File: config.mk
export PLATFORM = asap7
export DESIGN_NAME = imem_loader
export DESIGN_NICKNAME = d
export VERILOG_FILES = /design/src/rtl/imem_loader.sv
export SDC_FILE = /design/constraint.sdc
export NUM_CORES = 1
export LEC_CHECK = 0
export ABC_AREA = 1
export CAP_MARGIN = 30
export CORE_ASPECT_RATIO = 1.25
export CORE_MARGIN = 2
export CORE_UTILIZATION = 46
export CORNER = BC
export DETAILED_ROUTE_END_ITERATION = 10
export DONT_BUFFER_PORTS = 1
export GPL_TIMING_DRIVEN = 0
export PLACE_DENSITY = 0.66
export SYNTH_ARGS = -nofsm -noshare
export SYNTH_HDL_FRONTEND = slang
export SYNTH_SLANG_ARGS = --single-unit
File: constraint.sdc
# times in ps, capacitances in fF
create_clock -name clk -period 260 [get_ports clk]
set_clock_uncertainty 20 [all_clocks]
set_input_delay 52 -clock clk [delete_from_list [all_inputs] [get_ports clk]]
set_output_delay 52 -clock clk [all_outputs]
set_load 2 [all_outputs]
File: src/rtl/imem_loader.sv
// Boot-time program loader: assembles a little-endian byte stream into 32-bit
// words, writes them to consecutive imem addresses and holds the core until done.
module imem_loader #(
    parameter int unsigned ADDR_W = 8,
    parameter int unsigned LEN_W  = 9
) (
    input  logic              clk,
    input  logic              rst,
    input  logic              start,
    input  logic [LEN_W-1:0]  len_words,
    input  logic              byte_valid,
    input  logic [7:0]        byte_data,
    output logic              byte_ready,
    output logic              imem_en,
    output logic [ADDR_W-1:0] imem_addr,
    output logic [31:0]       imem_data,
    output logic              core_hold,
    output logic              busy,
    output logic              done,
    output logic              err
);

    localparam int unsigned MAX_LEN = 1 << ADDR_W;

    typedef enum logic [1:0] {
        IDLE  = 2'd0,
        RECV  = 2'd1,
        WRITE = 2'd2,
        DONE  = 2'd3
    } state_t;

    state_t            state_q, state_d;
    logic [1:0]        byte_cnt_q, byte_cnt_d;
    logic [LEN_W-1:0]  word_cnt_q, word_cnt_d;
    logic [LEN_W-1:0]  len_q, len_d;
    logic [23:0]       word_q, word_d;
    logic [ADDR_W-1:0] addr_d;
    logic [31:0]       data_d;
    logic              hold_d, busy_d, done_d, err_d;
    logic              len_ok;
    logic              last_word;

    assign len_ok     = (len_words != '0) && (len_words <= LEN_W'(MAX_LEN));
    assign last_word  = (word_cnt_q + LEN_W'(1)) == len_q;
    assign byte_ready = (state_q == RECV);
    assign imem_en    = (state_q == WRITE);

    // Next-state and next-output decode; the top byte goes straight into the write data.
    always_comb begin
        state_d    = state_q;
        byte_cnt_d = byte_cnt_q;
        word_cnt_d = word_cnt_q;
        len_d      = len_q;
        word_d     = word_q;
        addr_d     = imem_addr;
        data_d     = imem_data;
        hold_d     = core_hold;
        busy_d     = busy;
        done_d     = done;
        err_d      = 1'b0;

        case (state_q)
            IDLE, DONE: begin
                if (start) begin
                    if (len_ok) begin
                        state_d    = RECV;
                        len_d      = len_words;
                        byte_cnt_d = '0;
                        word_cnt_d = '0;
                        hold_d     = 1'b1;
                        busy_d     = 1'b1;
                        done_d     = 1'b0;
                    end else begin
                        err_d = 1'b1;
                    end
                end
            end
            RECV: begin
                if (byte_valid) begin
                    byte_cnt_d = byte_cnt_q + 2'd1;
                    case (byte_cnt_q)
                        2'd0:    word_d[7:0]   = byte_data;
                        2'd1:    word_d[15:8]  = byte_data;
                        2'd2:    word_d[23:16] = byte_data;
                        default: begin
                            state_d = WRITE;
                            addr_d  = word_cnt_q[ADDR_W-1:0];
                            data_d  = {byte_data, word_q};
                        end
                    endcase
                end
            end
            WRITE: begin
                word_cnt_d = word_cnt_q + LEN_W'(1);
                if (last_word) begin
                    state_d = DONE;
                    hold_d  = 1'b0;
                    busy_d  = 1'b0;
                    done_d  = 1'b1;
                end else begin
                    state_d = RECV;
                end
            end
            default: state_d = IDLE;
        endcase
    end

    always_ff @(posedge clk or negedge rst) begin
        if (!rst) begin
            state_q    <= IDLE;
            byte_cnt_q <= '0;
            word_cnt_q <= '0;
            len_q      <= '0;
            word_q     <= '0;
            imem_addr  <= '0;
            imem_data  <= '0;
            core_hold  <= 1'b1;
            busy       <= 1'b0;
            done       <= 1'b0;
            err        <= 1'b0;
        end else begin
            state_q    <= state_d;
            byte_cnt_q <= byte_cnt_d;
            word_cnt_q <= word_cnt_d;
            len_q      <= len_d;
            word_q     <= word_d;
            imem_addr  <= addr_d;
            imem_data  <= data_d;
            core_hold  <= hold_d;
            busy       <= busy_d;
            done       <= done_d;
            err        <= err_d;
        end
    end

endmodule
File: asap7_excerpts/config.mk
# From asap7/config.mk (excerpt)
# A value set with ?= is a default, which the design's own settings replace.
export DONT_USE_CELLS          = *x1p*_ASAP7* *xp*_ASAP7*
export DONT_USE_CELLS          += SDF* ICG*
export MIN_ROUTING_LAYER       ?= M2
export MIN_CLK_ROUTING_LAYER   ?= M4
export MAX_ROUTING_LAYER       ?= M7
File: asap7_excerpts/tech.lef
# From asap7/lef/asap7_tech_1x_201209.lef (excerpt)
LAYER M1
  TYPE ROUTING ;
  DIRECTION VERTICAL ;
  PITCH 0.036 ;
  WIDTH 0.018 ;
END M1
LAYER M2
  TYPE ROUTING ;
  DIRECTION HORIZONTAL ;
  WIDTH 0.018 ;
  PITCH 0.045 0.036 ;
END M2
LAYER M3
  TYPE ROUTING ;
  DIRECTION VERTICAL ;
  PITCH 0.036 ;
  WIDTH 0.018 ;
END M3
LAYER M4
  TYPE ROUTING ;
  DIRECTION HORIZONTAL ;
  PITCH 0.048 ;
  WIDTH 0.024 ;
END M4
LAYER M5
  TYPE ROUTING ;
  DIRECTION VERTICAL ;
  PITCH 0.048 ;
  WIDTH 0.024 ;
END M5
LAYER M6
  TYPE ROUTING ;
  DIRECTION HORIZONTAL ;
  PITCH 0.064 ;
  WIDTH 0.032 ;
END M6
LAYER M7
  TYPE ROUTING ;
  DIRECTION VERTICAL ;
  PITCH 0.064 ;
  WIDTH 0.032 ;
  TYPE ROUTING ;
  DIRECTION VERTICAL ;
END M7
# From asap7/lef/asap7sc7p5t_28_R_1x_220121a.lef (excerpt)
SITE asap7sc7p5t
  CLASS CORE ;
  SIZE 0.054 BY 0.270 ;
END asap7sc7p5t
File: asap7_excerpts/setRC.tcl
# From asap7/setRC.tcl (excerpt)
# Resistance in kohm and capacitance in fF, per um of wire. Final timing uses extracted values instead.
set_layer_rc -layer M2 -resistance 4.62311E-02 -capacitance 1.84542E-01
set_layer_rc -layer M3 -resistance 3.63251E-02 -capacitance 1.53955E-01
set_layer_rc -layer M4 -resistance 2.03083E-02 -capacitance 1.89434E-01
set_layer_rc -layer M5 -resistance 1.93005E-02 -capacitance 1.71593E-01
set_layer_rc -layer M6 -resistance 1.18619E-02 -capacitance 1.76146E-01
set_layer_rc -layer M7 -resistance 1.25311E-02 -capacitance 1.47030E-01
set_wire_rc -signal -resistance 3.23151E-02 -capacitance 1.73323E-01
set_wire_rc -clock -resistance 5.13971E-02 -capacitance 1.44549E-01
File: asap7_excerpts/cells.lib
/* Excerpt of the cell library that the flow read, with its values unchanged. Cells: for some kinds
   of gate, the type with the most total area after synthesis of the first run. Some cells of the
   worst setup path after synthesis of the first run are included. Some of that path's arcs have
   their delay table, in full. All files have the units and conditions of the first. Everything else
   is left out. */
/* asap7/lib/NLDM/asap7sc7p5t_AO_RVT_FF_nldm_211120.lib.gz */
library (asap7sc7p5t_AO_RVT_FF_nldm_211120) {
  delay_model : table_lookup;
  capacitive_load_unit (1,ff);
  leakage_power_unit : "1pW";
  time_unit : "1ps";
  voltage_unit : "1V";
  nom_temperature : 0;
  nom_voltage : 0.77;
  operating_conditions (PVT_0P77V_0C) {
    process : 1;
    temperature : 0;
    voltage : 0.77;
  }
  cell (AO21x1_ASAP7_75t_R) {
    area : 0.08748;
    leakage_power () {
      value : 82.0151;
    }
    pin (Y) {
      direction : output;
      function : "(A1 * A2) + (B)";
    }
    pin (A1) {
      direction : input;
      capacitance : 0.620008;
    }
    pin (A2) {
      direction : input;
      capacitance : 0.634173;
    }
    pin (B) {
      direction : input;
      capacitance : 0.634463;
    }
  }
}
/* asap7/lib/NLDM/asap7sc7p5t_INVBUF_RVT_FF_nldm_220122.lib.gz */
library (asap7sc7p5t_INVBUF_RVT_FF_nldm_211120) {
  cell (INVx1_ASAP7_75t_R) {
    area : 0.04374;
    leakage_power () {
      value : 32.6162;
    }
    pin (Y) {
      direction : output;
      function : "!A";
    }
    pin (A) {
      direction : input;
      capacitance : 0.683716;
    }
  }
}
/* asap7/lib/NLDM/asap7sc7p5t_OA_RVT_FF_nldm_211120.lib.gz */
library (asap7sc7p5t_OA_RVT_FF_nldm_211120) {
  lu_table_template (delay_template_7x7_x1) {
    variable_1 : input_net_transition;
    variable_2 : total_output_net_capacitance;
  }
  cell (OAI21x1_ASAP7_75t_R) {
    area : 0.11664;
    pin (Y) {
      direction : output;
      function : "(!A1 * !A2) + (!B)";
      timing () {
        related_pin : "A2";
        timing_sense : negative_unate;
        timing_type : combinational;
        cell_rise (delay_template_7x7_x1) {
          index_1 ("5, 10, 20, 40, 80, 160, 320");
          index_2 ("0.72, 1.44, 2.88, 5.76, 11.52, 23.04, 46.08");
          values ( \
            "7.62249, 9.5004, 13.1941, 20.5259, 35.1274, 64.3086, 122.646", \
            "8.79694, 10.7015, 14.4116, 21.754, 36.3768, 65.5727, 123.861", \
            "10.6223, 12.7978, 16.8088, 24.1873, 38.8103, 68.0325, 126.366", \
            "13.2696, 15.9262, 20.5735, 28.794, 43.4584, 72.717, 131.206", \
            "17.2274, 20.5181, 26.2519, 36.0986, 52.9224, 82.4706, 140.835", \
            "23.354, 27.4966, 34.5892, 46.7621, 66.4664, 100.974, 160.968", \
            "32.9131, 38.2257, 47.4283, 62.7154, 87.3468, 128.026, 197.173" \
          );
        }
      }
    }
    pin (A1) {
      direction : input;
      capacitance : 1.23921;
    }
    pin (A2) {
      direction : input;
      capacitance : 1.07892;
    }
    pin (B) {
      direction : input;
      capacitance : 1.37889;
    }
  }
}
/* asap7/lib/NLDM/asap7sc7p5t_SIMPLE_RVT_FF_nldm_211120.lib.gz */
library (asap7sc7p5t_SIMPLE_RVT_FF_nldm_250407) {
  lu_table_template (delay_template_7x7) {
    variable_1 : input_net_transition;
    variable_2 : total_output_net_capacitance;
  }
  cell (NAND2x1_ASAP7_75t_R) {
    area : 0.08748;
    cell_leakage_power : 73.0228;
    leakage_power () {
      value : 73.0228;
    }
    pin (Y) {
      direction : output;
      function : "(!A) + (!B)";
    }
    pin (A) {
      direction : input;
      capacitance : 1.07898;
    }
    pin (B) {
      direction : input;
      capacitance : 1.08055;
    }
  }
  cell (NOR2x1_ASAP7_75t_R) {
    area : 0.08748;
    cell_leakage_power : 45.8729;
    leakage_power () {
      value : 45.8729;
    }
    pin (Y) {
      direction : output;
      function : "(!A * !B)";
    }
    pin (A) {
      direction : input;
      capacitance : 1.08944;
    }
    pin (B) {
      direction : input;
      capacitance : 1.10419;
    }
  }
  cell (NOR2x2_ASAP7_75t_R) {
    area : 0.1458;
    pin (Y) {
      direction : output;
      function : "(!A * !B)";
      timing () {
        related_pin : "A";
        timing_sense : negative_unate;
        timing_type : combinational;
        cell_fall (delay_template_7x7) {
          index_1 ("5, 10, 20, 40, 80, 160, 320");
          index_2 ("1.44, 2.88, 5.76, 11.52, 23.04, 46.08, 92.16");
          values ( \
            "6.93264, 8.73211, 12.1946, 18.9811, 32.4361, 59.2911, 112.931", \
            "8.44666, 10.2645, 13.7471, 20.5541, 34.041, 60.8854, 114.546", \
            "10.7156, 13.02, 16.8879, 23.7455, 37.2477, 64.1424, 117.774", \
            "13.7775, 16.8085, 21.8272, 29.9906, 43.7167, 70.5953, 124.258", \
            "17.9366, 21.8517, 28.4557, 39.1611, 55.9979, 83.5882, 137.283", \
            "23.6692, 28.6913, 37.2894, 51.4539, 73.5418, 107.884, 163.325", \
            "31.7071, 38.2692, 49.5177, 67.7089, 96.9505, 142.348, 211.687" \
          );
        }
      }
    }
    pin (A) {
      direction : input;
      capacitance : 2.10831;
    }
    pin (B) {
      direction : input;
      capacitance : 2.22658;
    }
  }
}
/* asap7/lib/NLDM/asap7sc7p5t_SEQ_RVT_FF_nldm_220123.lib */
library (asap7sc7p5t_SEQ_RVT_FF_nldm_220123) {
  cell (DFFASRHQNx1_ASAP7_75t_R) {
    area : 0.37908;
    leakage_power () {
      value : 190.671;
    }
    pin (QN) {
      direction : output;
      function : "IQN";
    }
    pin (CLK) {
      direction : input;
      capacitance : 0.503152;
    }
    pin (D) {
      direction : input;
      capacitance : 0.623429;
    }
    pin (RESETN) {
      direction : input;
      capacitance : 0.802909;
    }
    pin (SETN) {
      direction : input;
      capacitance : 1.16446;
    }
    ff (IQN,IQNN) {
      clear : "!SETN";
      clocked_on : "CLK";
      next_state : "!D";
      preset : "!RESETN";
    }
  }
}
The excerpt's cells in the synthesized netlist of the first run:

Cells by type
* DFFASRHQNx1: number 90, total area 34.117 sq um
* NOR2x1: number 76, total area 6.648 sq um
* AO21x1: number 66, total area 5.774 sq um
* INVx1: number 73, total area 3.193 sq um
* NAND2x1: number 31, total area 2.712 sq um
* OAI21x1: number 20, total area 2.333 sq um
* NOR2x2: number 3, total area 0.437 sq um
* other types (19): number 97, total area 11.066 sq um
* all cells: number 456, total area 66.281 sq um

Cell delays on the worst setup path before layout of the first run:

Ideal clock, no wire load.

* path type: register to register
* clock arrival at the launching flip-flop: 0.0 ps

Arc by arc
* DFFASRHQNx1: pins CLK->QN, edges rise->rise, input transition 0.0 ps, fanout 1, load capacitance 2.60 fF, cell delay 43.7 ps, output arrival 43.7 ps
* BUFx12f: pins A->Y, edges rise->rise, input transition 25.7 ps, fanout 10, load capacitance 11.75 fF, cell delay 18.7 ps, output arrival 62.4 ps
* NOR2x2: pins B->Y, edges rise->fall, input transition 11.0 ps, fanout 6, load capacitance 8.35 fF, cell delay 16.1 ps, output arrival 78.4 ps
* NAND2x2: pins B->Y, edges fall->rise, input transition 25.7 ps, fanout 4, load capacitance 5.77 fF, cell delay 19.0 ps, output arrival 97.5 ps
* NOR2x2: pins A->Y, edges rise->fall, input transition 24.1 ps, fanout 4, load capacitance 5.72 fF, cell delay 17.8 ps, output arrival 115.3 ps
* NAND2x2: pins B->Y, edges fall->rise, input transition 21.6 ps, fanout 4, load capacitance 6.14 fF, cell delay 18.4 ps, output arrival 133.7 ps
* NOR2x2: pins B->Y, edges rise->fall, input transition 27.7 ps, fanout 2, load capacitance 2.16 fF, cell delay 11.3 ps, output arrival 145.0 ps
* OAI21x1: pins A2->Y, edges fall->rise, input transition 16.8 ps, fanout 1, load capacitance 1.08 fF, cell delay 11.1 ps, output arrival 156.1 ps
* NAND2x1: pins B->Y, edges rise->fall, input transition 15.7 ps, fanout 1, load capacitance 1.05 fF, cell delay 7.9 ps, output arrival 164.0 ps
* NAND2x1: pins A->Y, edges fall->rise, input transition 10.0 ps, fanout 1, load capacitance 1.05 fF, cell delay 10.3 ps, output arrival 174.3 ps
* NOR2x1: pins A->Y, edges rise->fall, input transition 12.1 ps, fanout 2, load capacitance 2.16 fF, cell delay 12.6 ps, output arrival 187.0 ps
* OAI21x1: pins A2->Y, edges fall->rise, input transition 15.8 ps, fanout 1, load capacitance 0.62 fF, cell delay 9.6 ps, output arrival 196.6 ps

* data arrival time: 196.6 ps
* data required time: 224.7 ps
* slack: 28.2 ps

==> results.cfg, run 1 <==
[routing]
topRoutingLayerUsed = M5
routed_via_density = 6.04
detail_route.first_pass.iterations = 3
first_iter_violations = 68
routed_wl_um = 1260
drtAntennaViolNets = 0
vias = 4154
wire_per_inst_um = 1.83
wl_m3_um = 665
m2_length_um = 432
drc_errors = 0
wl_m4_um = 115

[clock_tree]
cts.sinks = 90
cts_tree = built
cts_buffers = 9
cts_buffer_depth = 2
ctsHtreeMaxLevel = 3
clock-root-buffer = BUFx4
clock_latency_ps = 47
path_clk_slew_ps = 20

[grt]
grt_pass1_vias = 3874
grt.overflow.total = 0
grt_start_max_net_pins = 91
grt_pass1_wl_um = 1990
grt_util_all_layers_pct = 6.00

[power]
internal_power_mw = 1.37
power_frac_clock_pct = 13.9
peakVddDrop_mv = 10.5
seqPwrFrac_pct = 44.5
p_per_area_nw_per_um2 = 28900
switching_share_pct = 38.7
power.total_mw = 2.23
p_leak_nw = 33.7
switching_power_uw = 861
pwr-share-comb_pct = 41.7

[setup_path]
cp_slowest_stage_delay_ps = 50
arrival_ps = 267
crit_buf_inv = 1
critPathTopFamily = simple AND/OR/NAND/NOR gates
cp_data_required_time_ps = 275
worstReg2RegStart = word_cnt_q[0]$_DFFE_PN0P_
crit_chain = BUFx12f -> NOR2x2 -> NAND2x2 -> NOR2x2 -> NAND2x2 -> NOR2x2 -> OAI21x1 -> NAND2x1 -> NAND2x1 -> NOR2x1 -> OAI21x1
crit_path_end_kind = register
critPathKind = reg2reg
slowest_stage = DFFASRHQNx1
crit_top_cell = NOR2x2
start_kind = register
cp-startpoint = word_cnt_q[0]$_DFFE_PN0P_
worstPathMaxFanout = 10

[sta]
finalSetupTns_ps = 0
finalSetupViolCount = 0
hold_viol = 0
grt_setup_unrepaired = no
tightest_slew_ps = 108
final-max-slew-violation-count = 0
slew_headroom_pct = 66.1
post-route-period-util_pct = 96.7
post-route-min-period_ps = 251
fmax_ghz = 3.98

[die]
fp.dieW_um = 14.7
die_area_um2 = 257
initial_core_util_pct = 47.1
fp.coreArea_um2 = 141
num_rows = 49
die_y_um = 17.4
pin_count = 67

[yosys]
yosysTopAreaCell = DFFASRHQNx1
post-synth-top-area-fraction_pct = 51.5
yosysUniqueCellTypes = 26
synth_cells = 456
avgSynthCellArea_um2 = 0.145
synth_most_common_cell = DFFASRHQNx1
yosysWarningCount = 1
yosys-top-cells-area = DFFASRHQNx1 51%, NOR2x1 10%, AO21x1 8.7%, INVx1 4.8%, NAND2x1 4.1%
syn_area_um2 = 66.3
dominantRegCellSynth = DFFASRHQNx1
ys_seq_elements = 90
yosys-top-cells-count = 90 x DFFASRHQNx1, 76 x NOR2x1, 73 x INVx1
seq_area_frac_synth_pct = 51.5
async_flop_share_pct = 100

[finish]
fin_nets = 606
area_growth_pct = 16.1
fill_cells = 731
drive_above_1_share_pct = 16.4
final_area_um2 = 76.9
antenna_cells = 0

[placed_design]
dp_hpwl_um = 954
gp_congestion = 0.544
io_buffers = 0
post_dp_cell_area_um2 = 73.0

[worst_hold_path]
hold_path_class = in2reg
min-delay-start = byte_data[3]

[run_status]
status = complete, no violations

[run]
timing.max_cap.violations = 0
-- repair_timing --
action | CTS | global route
hold endpoints to repair | 134 | 6
setup buffers | 0 | 0
hold buffers | 25 | 4
endpoints found under the setup margin | 1 | 1
-- cell type report --
type / instances / area [um^2] / share of cell area [%]
repair buffers: 29 / 2.22 / 2.88
clock buffers: 11 / 1.22 / 1.59
plain buffers: 24 / 2.19 / 2.84
flip-flops and latches: 90 / 34.1 / 44.3
inverters: 76 / 3.38 / 4.40
multi-input cells: 265 / 26.6 / 34.5
clock inverters: 5 / 0.437 / 0.569
tie cells: 90 / 3.94 / 5.12
well taps: 98 / 2.86 / 3.71
-- worst reg2reg max path: cells and delay by family (launching register included) --
kind	cells	stage delay [ps]
simple gates	8	127
flops	1	50
compound gates	2	23
buf+inv	1	19
-- final timing paths --
check,to,slack (ps),cells after the start
worst min register to register,busy$_DFFE_PN0P_,18,1
worst min-delay path,word_q[11]$_DFFE_PN0P_,1,2
max in group asynchronous,core_hold$_DFFE_PN1P_,159,2
worst max register to register,busy$_DFFE_PN0P_,9,11
min in group asynchronous,imem_data[9]$_DFFE_PN0P_,3,2
worst max-delay path,busy$_DFFE_PN0P_,9,11
-- power groups by stage --
stage               Sequential [mW]  Clock, mW  Combinational, mW
floorplan                     0.991          0              0.816
global placement               1.01          0              0.888
detailed placement             1.01          0              0.898
CTS                           0.993      0.314              0.938
global route                   1.00      0.328              0.982
finish                        0.990      0.309              0.928
-- registers in the layout (all words and copies together), names as in the netlist, 2 cells and up --
| register | cells |
|---|---|
| imem_data | 32 |
| word_q | 24 |
| len_q | 9 |
| word_cnt_q | 9 |
| imem_addr | 8 |
| byte_cnt_q | 2 |
| state_q | 2 |
-- layer usage --
| metal | up-vias | track usage, % |
|---|---|---|
| M5 | 0 | 1.73 |
| M7 | - | 0 |
| M6 | 0 | 0 |
| M4 | 47 | 2.08 |
| M1 | 1592 | - |
| M3 | 184 | 13.1 |
| M2 | 2331 | 12.1 |
-- metrics by stage --
| stage | utilization [%] | hold WS (ps) | cells | setup slack, ps |
|---|---|---|---|---|
| finish | 54.7 | 1.34 | 688 | 8.53 |
| global route | 54.7 | 0.0194 | 688 | 0.0299 |
| CTS | 54.4 | 0.0934 | 684 | 5.59 |
| detailed placement | 51.9 | 18.4 | 643 | 11.3 |
| global placement | 51.9 | 18.5 | 643 | 14.5 |
| floorplan | - | 6.21 | 545 | 28.2 |
-- logic make-up (layout without fill, tap and decap cells) --
logic type	count (synthesis)	after routing	share of synthesized area, %
xor+xnor	8	8	1.94
compound gates	110	110	16.6
flops	90	90	51.5
other cells	1	90	0.0660
buf+inv	100	145	8.36
simple gates	147	147	21.6
-- placed cells by master, fill, tap and decap left out --
| master | synthesis | routed |
|---|---|---|
| NAND3x1 | 10 | 10 |
| INVx2 | 3 | 4 |
| OR4x1 | 4 | 4 |
| AO21x1 | 66 | 66 |
| OAI21x1 | 20 | 20 |
| NAND2x2 | 2 | 2 |
| INVx1 | 73 | 72 |
| OA21x2 | 8 | 8 |
| BUFx6f | 1 | 1 |
| AND2x2 | 2 | 2 |
| BUFx12 | 0 | 1 |
| NAND2x1 | 31 | 31 |
| TIEHIx1 | 1 | 90 |
| BUFx2 | 15 | 43 |
| INVx4 | 0 | 3 |
| NOR3x1 | 5 | 5 |
| BUFx3 | 5 | 6 |
| OR2x2 | 1 | 1 |
| OAI22x1 | 7 | 7 |
| INVx3 | 0 | 1 |
| NOR2x2 | 3 | 3 |
| BUFx4 | 0 | 9 |
| AND3x1 | 13 | 13 |
| DFFASRHQNx1 | 90 | 90 |
| INVx5 | 0 | 1 |
| BUFx8 | 0 | 1 |
| XOR2x2 | 6 | 6 |
| NOR2x1 | 76 | 76 |
| XNOR2x2 | 2 | 2 |
| BUFx4f | 2 | 2 |
| BUFx12f | 1 | 1 |
| AOI21x1 | 9 | 9 |
Power figures use the tool's default switching activity.
==> run 2, diff against run 1 <==
ABC_AREA = not set   (was 1)
TNS_END_PERCENT = 1   (was not set)
==> run 2 against run 1 <==
Compared with the run above:
- final cell count decreased by 5.4%
- final area decreased by 3.4%
- die area decreased by 4.7%
- non-clock buffer count increased by 13
- power decreased by 1.9%
- global-route usage increased by 0.20 points
- the flow now finishes with violations (hold timing)
- clock power decreased by 1%
- sequential cell count unchanged
- hold slack got worse by 8.1 ps
==> results.cfg, run 2 <==
[run_status]
status = finished, violations left
failed_checks = hold timing

[clock_tree]
path_clk_slew_ps = 20
cts_tree = built
cts.sinks = 90
ctsHtreeMaxLevel = 3
clock-root-buffer = BUFx4
cts_buffers = 9
cts_buffer_depth = 2
clock_latency_ps = 49

[routing]
wire_per_inst_um = 1.88
first_iter_violations = 134
routed_via_density = 6.18
drtAntennaViolNets = 0
drc_errors = 0
vias = 4020
routed_wl_um = 1230
detail_route.first_pass.iterations = 4

[die]
die_area_um2 = 245
die_y_um = 17.0
initial_core_util_pct = 47.5
num_rows = 47
fp.coreArea_um2 = 131
fp.dieW_um = 14.4
pin_count = 67

[yosys]
ys_seq_elements = 90
yosysUniqueCellTypes = 33
seq_area_frac_synth_pct = 54.9
avgSynthCellArea_um2 = 0.154
yosysTopAreaCell = DFFASRHQNx1
yosys-top-cells-count = 90 x DFFASRHQNx1, 73 x OA21x2, 69 x NAND2x1
yosysWarningCount = 1
syn_area_um2 = 62.2
dominantRegCellSynth = DFFASRHQNx1
synth_most_common_cell = DFFASRHQNx1
yosys-top-cells-area = DFFASRHQNx1 55%, OA21x2 12%, NAND2x1 9.7%, INVx1 4.2%, XNOR2x2 2.6%
async_flop_share_pct = 100
post-synth-top-area-fraction_pct = 54.9
synth_cells = 405

[run]
timing.max_cap.violations = 0

[sta]
post-route-period-util_pct = 98.9
hold_viol = 9
fmax_ghz = 3.89
grt_setup_unrepaired = no
hold_ws_ps = -6.81
slew_headroom_pct = 43.6
tightest_slew_ps = 180
finalSetupTns_ps = 0
post-route-min-period_ps = 257
finalSetupViolCount = 0
fin_ws_ps = 2.77
final-max-slew-violation-count = 0

[setup_path]
worstPathMaxFanout = 8
start_kind = register
critPathKind = reg2reg
cp_data_required_time_ps = 275
worstRegToRegCells = 8
crit_path_end_kind = register
arrival_ps = 272

[finish]
area_growth_pct = 19.6
final_cell_mix = 90 x DFFASRHQNx1, 90 x TIEHIx1, 73 x OA21x2
final_area_um2 = 74.3
fin_nets = 573
utilization_pct = 56.8
regMostFlops = imem_data
drive_above_1_share_pct = 34.6
largest_register_ffs = 32
reg.largest.list = imem_data x32, word_q x24
fin_cells = 651
antenna_cells = 0

[grt]
grt_pass1_vias = 3707
grt_pass1_wl_um = 1950
grt.overflow.total = 0
grt_start_max_net_pins = 91
grt_util_all_layers_pct = 6.20

[placed_design]
dp_slack_ps = -14.2
dp_cells = 588
io_buffers = 0
post_dp_cell_area_um2 = 68.8
gp_congestion = 0.554
dp_hpwl_um = 883

[worst_hold_path]
hold_path_class = in2async

[power]
p_leak_nw = 37.1
peakVddDrop_mv = 10.3
p_per_area_nw_per_um2 = 29400
power.total_mw = 2.19
## run 2: cell count changes in the layout (fill, tap and decap cells not counted), moves of 9 or more
cell,change
NOR2x1,-74
OAI21x1,-10
NAND2x1,+37
OA21x2,+65
NAND3x1,-9
INVx1,-13
AO21x1,-49
## run 2: final cells by class
class | count | area, um^2
clock buffer | 11 | 1.17
tap | 94 | 2.74
tie | 90 | 3.94
multi-input combinational | 234 | 23.9
fill | 693 | 56.5
inverter | 61 | 2.70
buffer | 19 | 1.69
sequential | 90 | 34.1
clock inverter | 5 | 0.452
timing repair buffer | 47 | 3.67
## run 2: metal layers
| metal | up-vias | GRT usage (%) | routed length (um) | share of wire, % |
|---|---|---|---|---|
| M7 | - | 0 | 0 | 0 |
| M6 | 0 | 0 | 0 | 0 |
| M5 | 0 | 1.63 | 38 | 3.1 |
| M4 | 48 | 2.45 | 130 | 11 |
| M3 | 237 | 13.0 | 632 | 52 |
| M2 | 2236 | 13.1 | 422 | 34 |
| M1 | 1499 | - | - | - |
## run 2: logic make-up (layout without fill, tap and decap cells)
family	Yosys count	in the layout	synth area share [%]
flip-flops	90	90	54.9
buffers and inverters	80	143	6.94
XOR/XNOR	13	13	3.38
other	1	90	0.0704
AND/OR/NAND/NOR	111	111	16.4
AO/OA/AOI/OAI	110	110	18.4
## run 2: worst paths after layout
| path | from | endpoint | slack, ps |
|---|---|---|---|
| worst max-delay path | word_cnt_q[0]$_DFFE_PN0P_ | state_q[1]$_DFFE_PN0P_ | 3 |
| min in group clk | byte_data[7] | word_q[23]$_DFFE_PN0P_ | 2 |
| max in group asynchronous | rst | core_hold$_DFFE_PN1P_ | 141 |
| worst max register to register | word_cnt_q[0]$_DFFE_PN0P_ | state_q[1]$_DFFE_PN0P_ | 3 |
| worst min register to register | core_hold$_DFFE_PN1P_ | core_hold$_DFFE_PN1P_ | 19 |
| worst min-delay path | rst | word_q[6]$_DFFE_PN0P_ | -7 |
## run 2: power by group
part | internal [mW] | total, mW | switching (mW)
sequential | 0.829 | 0.957 | 0.128
combinational | 0.456 | 0.924 | 0.468
clock | 0.118 | 0.305 | 0.186
total | 1.40 | 2.19 | 0.782
## run 2: worst max-delay path, stage by stage, from the launching register on
cell and delay (ps):
DFFASRHQNx1 45, BUFx6f 16, OR4x1 28, BUFx6f 17, OR4x2 36, XNOR2x1 11
AND4x1 26, AND3x4 24, AO221x2 21
## run 2: repair_timing
item / in CTS / in global routing
setup endpoints to repair: 35 / 2
hold buffers: 30 / 7
setup buffers: 5 / 5
endpoints found under the hold margin: 133 / 9
cloned: 0 / 0
pin swaps: 1 / 3
==> run 3, diff against run 2 <==
CORE_MARGIN = not set   (was 2)
CORE_UTILIZATION = 29   (was 46)
PLACE_DENSITY = 0.48   (was 0.66)
==> run 3 against run 2 <==
Compared with the run above:
- the run now ends clean
- combinational power increased by 0.8%
- hold slack gained 7.6 ps
- clock power barely moved
- highest routed layer unchanged
- sequential power barely moved
- critical path depth rose by 1
- power increased by 0.12%
- clock-buffer cell count is 1 higher
- register-to-register slack barely moved
- worst setup slack lost 1.0 ps
- core utilization down 21 points
- routed wire length grew 5.4%
==> results.cfg, run 3 (synthesized netlist as in run 2, its figures left out) <==
[run_status]
status = complete, no violations

[power]
power.total_mw = 2.19
seqPwrFrac_pct = 43.7
internal_power_mw = 1.41
power_frac_clock_pct = 13.8
peakVddDrop_mv = 4.50
switching_share_pct = 35.6
p_leak_nw = 37.6
p_per_area_nw_per_um2 = 29000
pwr-share-comb_pct = 42.5
switching_power_uw = 779

[clock_tree]
clock-root-buffer = BUFx4
path_clk_slew_ps = 21
cts_buffer_depth = 2
cts_buffers = 9
ctsHtreeMaxLevel = 3
cts_tree = built
clock_latency_ps = 50
cts.sinks = 90

[placed_design]
gp_congestion = 0.524
io_buffers = 0
dp_cells = 614
post_dp_cell_area_um2 = 69.6
dp_hpwl_um = 917

[routing]
detail_route.first_pass.iterations = 4
wl_m4_um = 97
drc_errors = 0
drtAntennaViolNets = 0
wl_m3_um = 661
routed_wl_um = 1290
routed_via_density = 5.94
first_iter_violations = 50
topRoutingLayerUsed = M5
wire_per_inst_um = 1.90
m2_length_um = 494
vias = 4048

[grt]
grt_pass1_vias = 3675
grt.overflow.total = 0
grt_pass1_wl_um = 2020
grt_start_max_net_pins = 91
grt_util_all_layers_pct = 5.85

[die]
fp.dieW_um = 15.1
initial_core_util_pct = 29.4
die_area_um2 = 277
pin_count = 67
die_y_um = 18.4
num_rows = 60
fp.coreArea_um2 = 212

[sta]
grt_setup_unrepaired = yes
final-max-slew-violation-count = 0
post-route-min-period_ps = 258
tightest_slew_ps = 125
post-route-period-util_pct = 99.3
hold_viol = 0
finalSetupViolCount = 0
fmax_ghz = 3.87
finalSetupTns_ps = 0
slew_headroom_pct = 60.9

[finish]
reg.largest.list = imem_data x32, word_q x24
regArea_um2 = 34.1
final_area_um2 = 75.5
regMostFlops = imem_data
drive_above_1_share_pct = 35.1
antenna_cells = 0
largest_register_ffs = 32
final_cell_mix = 90 x DFFASRHQNx1, 90 x TIEHIx1, 73 x OA21x2
multi_input_area_um2 = 23.9
fin_nets = 577
fin_cells = 681
utilization_pct = 35.6
fill_cells = 1047
area_growth_pct = 21.4

[setup_path]
crit_path_end_kind = register
cp_data_required_time_ps = 276
critPathKind = reg2reg
arrival_ps = 275
start_kind = register
worstPathMaxFanout = 8

[worst_hold_path]
hold_path_class = in2reg

[run]
timing.max_cap.violations = 0
[run 3: power by group through the flow]
stage	clock network, mW	registers, mW	logic (mW)
5_1_grt	0.322	0.968	0.984
4_1_cts	0.309	0.959	0.905
3_5_place_dp	0	0.977	0.860
6_report	0.302	0.955	0.931
3_3_place_gp	0	0.978	0.852
2_1_floorplan	0	0.964	0.779
[run 3: worst paths after layout]
path | end | start | cells past startpoint | slack (ps)
hold reg to reg | core_hold$_DFFE_PN1P_ | core_hold$_DFFE_PN1P_ | 1 | 19
setup / recovery | state_q[1]$_DFFE_PN0P_ | word_cnt_q[1]$_DFFE_PN0P_ | 9 | 2
min in group asynchronous | imem_data[7]$_DFFE_PN0P_ | rst | 3 | 9
hold / removal | word_q[13]$_DFFE_PN0P_ | byte_data[5] | 2 | 0.8
setup reg to reg | state_q[1]$_DFFE_PN0P_ | word_cnt_q[1]$_DFFE_PN0P_ | 9 | 2
max in group asynchronous | core_hold$_DFFE_PN1P_ | rst | 3 | 150
[run 3: timing repair]
action / in CTS / in global routing
hold buffers: 33 / 4
setup buffers: 2 / 12
pin swaps: 1 / 3
endpoints found under the setup margin: 44 / 24
hold endpoints to repair: 133 / 5
[run 3: final cells by class]
cell class,count,area share [%]
plain buffers,19,2.24
clock buffers,12,1.64
clock inverters,4,0.425
inverters,61,3.57
multi-input cells,234,31.6
flip-flops and latches,90,45.2
well taps,120,4.64
tie cells,90,5.22
repair buffers,51,5.41
[run 3: through the flow]
stage / hold WS, ps / setup slack (ps)
after floorplan: 6.21 / 2.87
after global placement: 18.2 / -13.6
after detailed placement: 18.7 / -15.2
after CTS: 0.659 / -3.49
after global routing: 0.113 / -2.73
final: 0.777 / 1.76
[run 3: worst max-delay path, cell delays in order (launching register included)]
cell and delay (ps):
DFFASRHQNx1 44, BUFx6f 18, OR4x1 26, BUFx6f 15, BUFx6f 13, OR2x6 19
XNOR2x2 21, OA211x2 22, AND3x4 23, AO221x2 21
[run 3: routing by layer]
layer | GRT usage (%) | up-vias
M7 | 0 | -
M5 | 1.65 | 0
M4 | 2.09 | 43
M6 | 0 | 0
M1 | - | 1507
M2 | 12.6 | 2334
M3 | 12.3 | 164
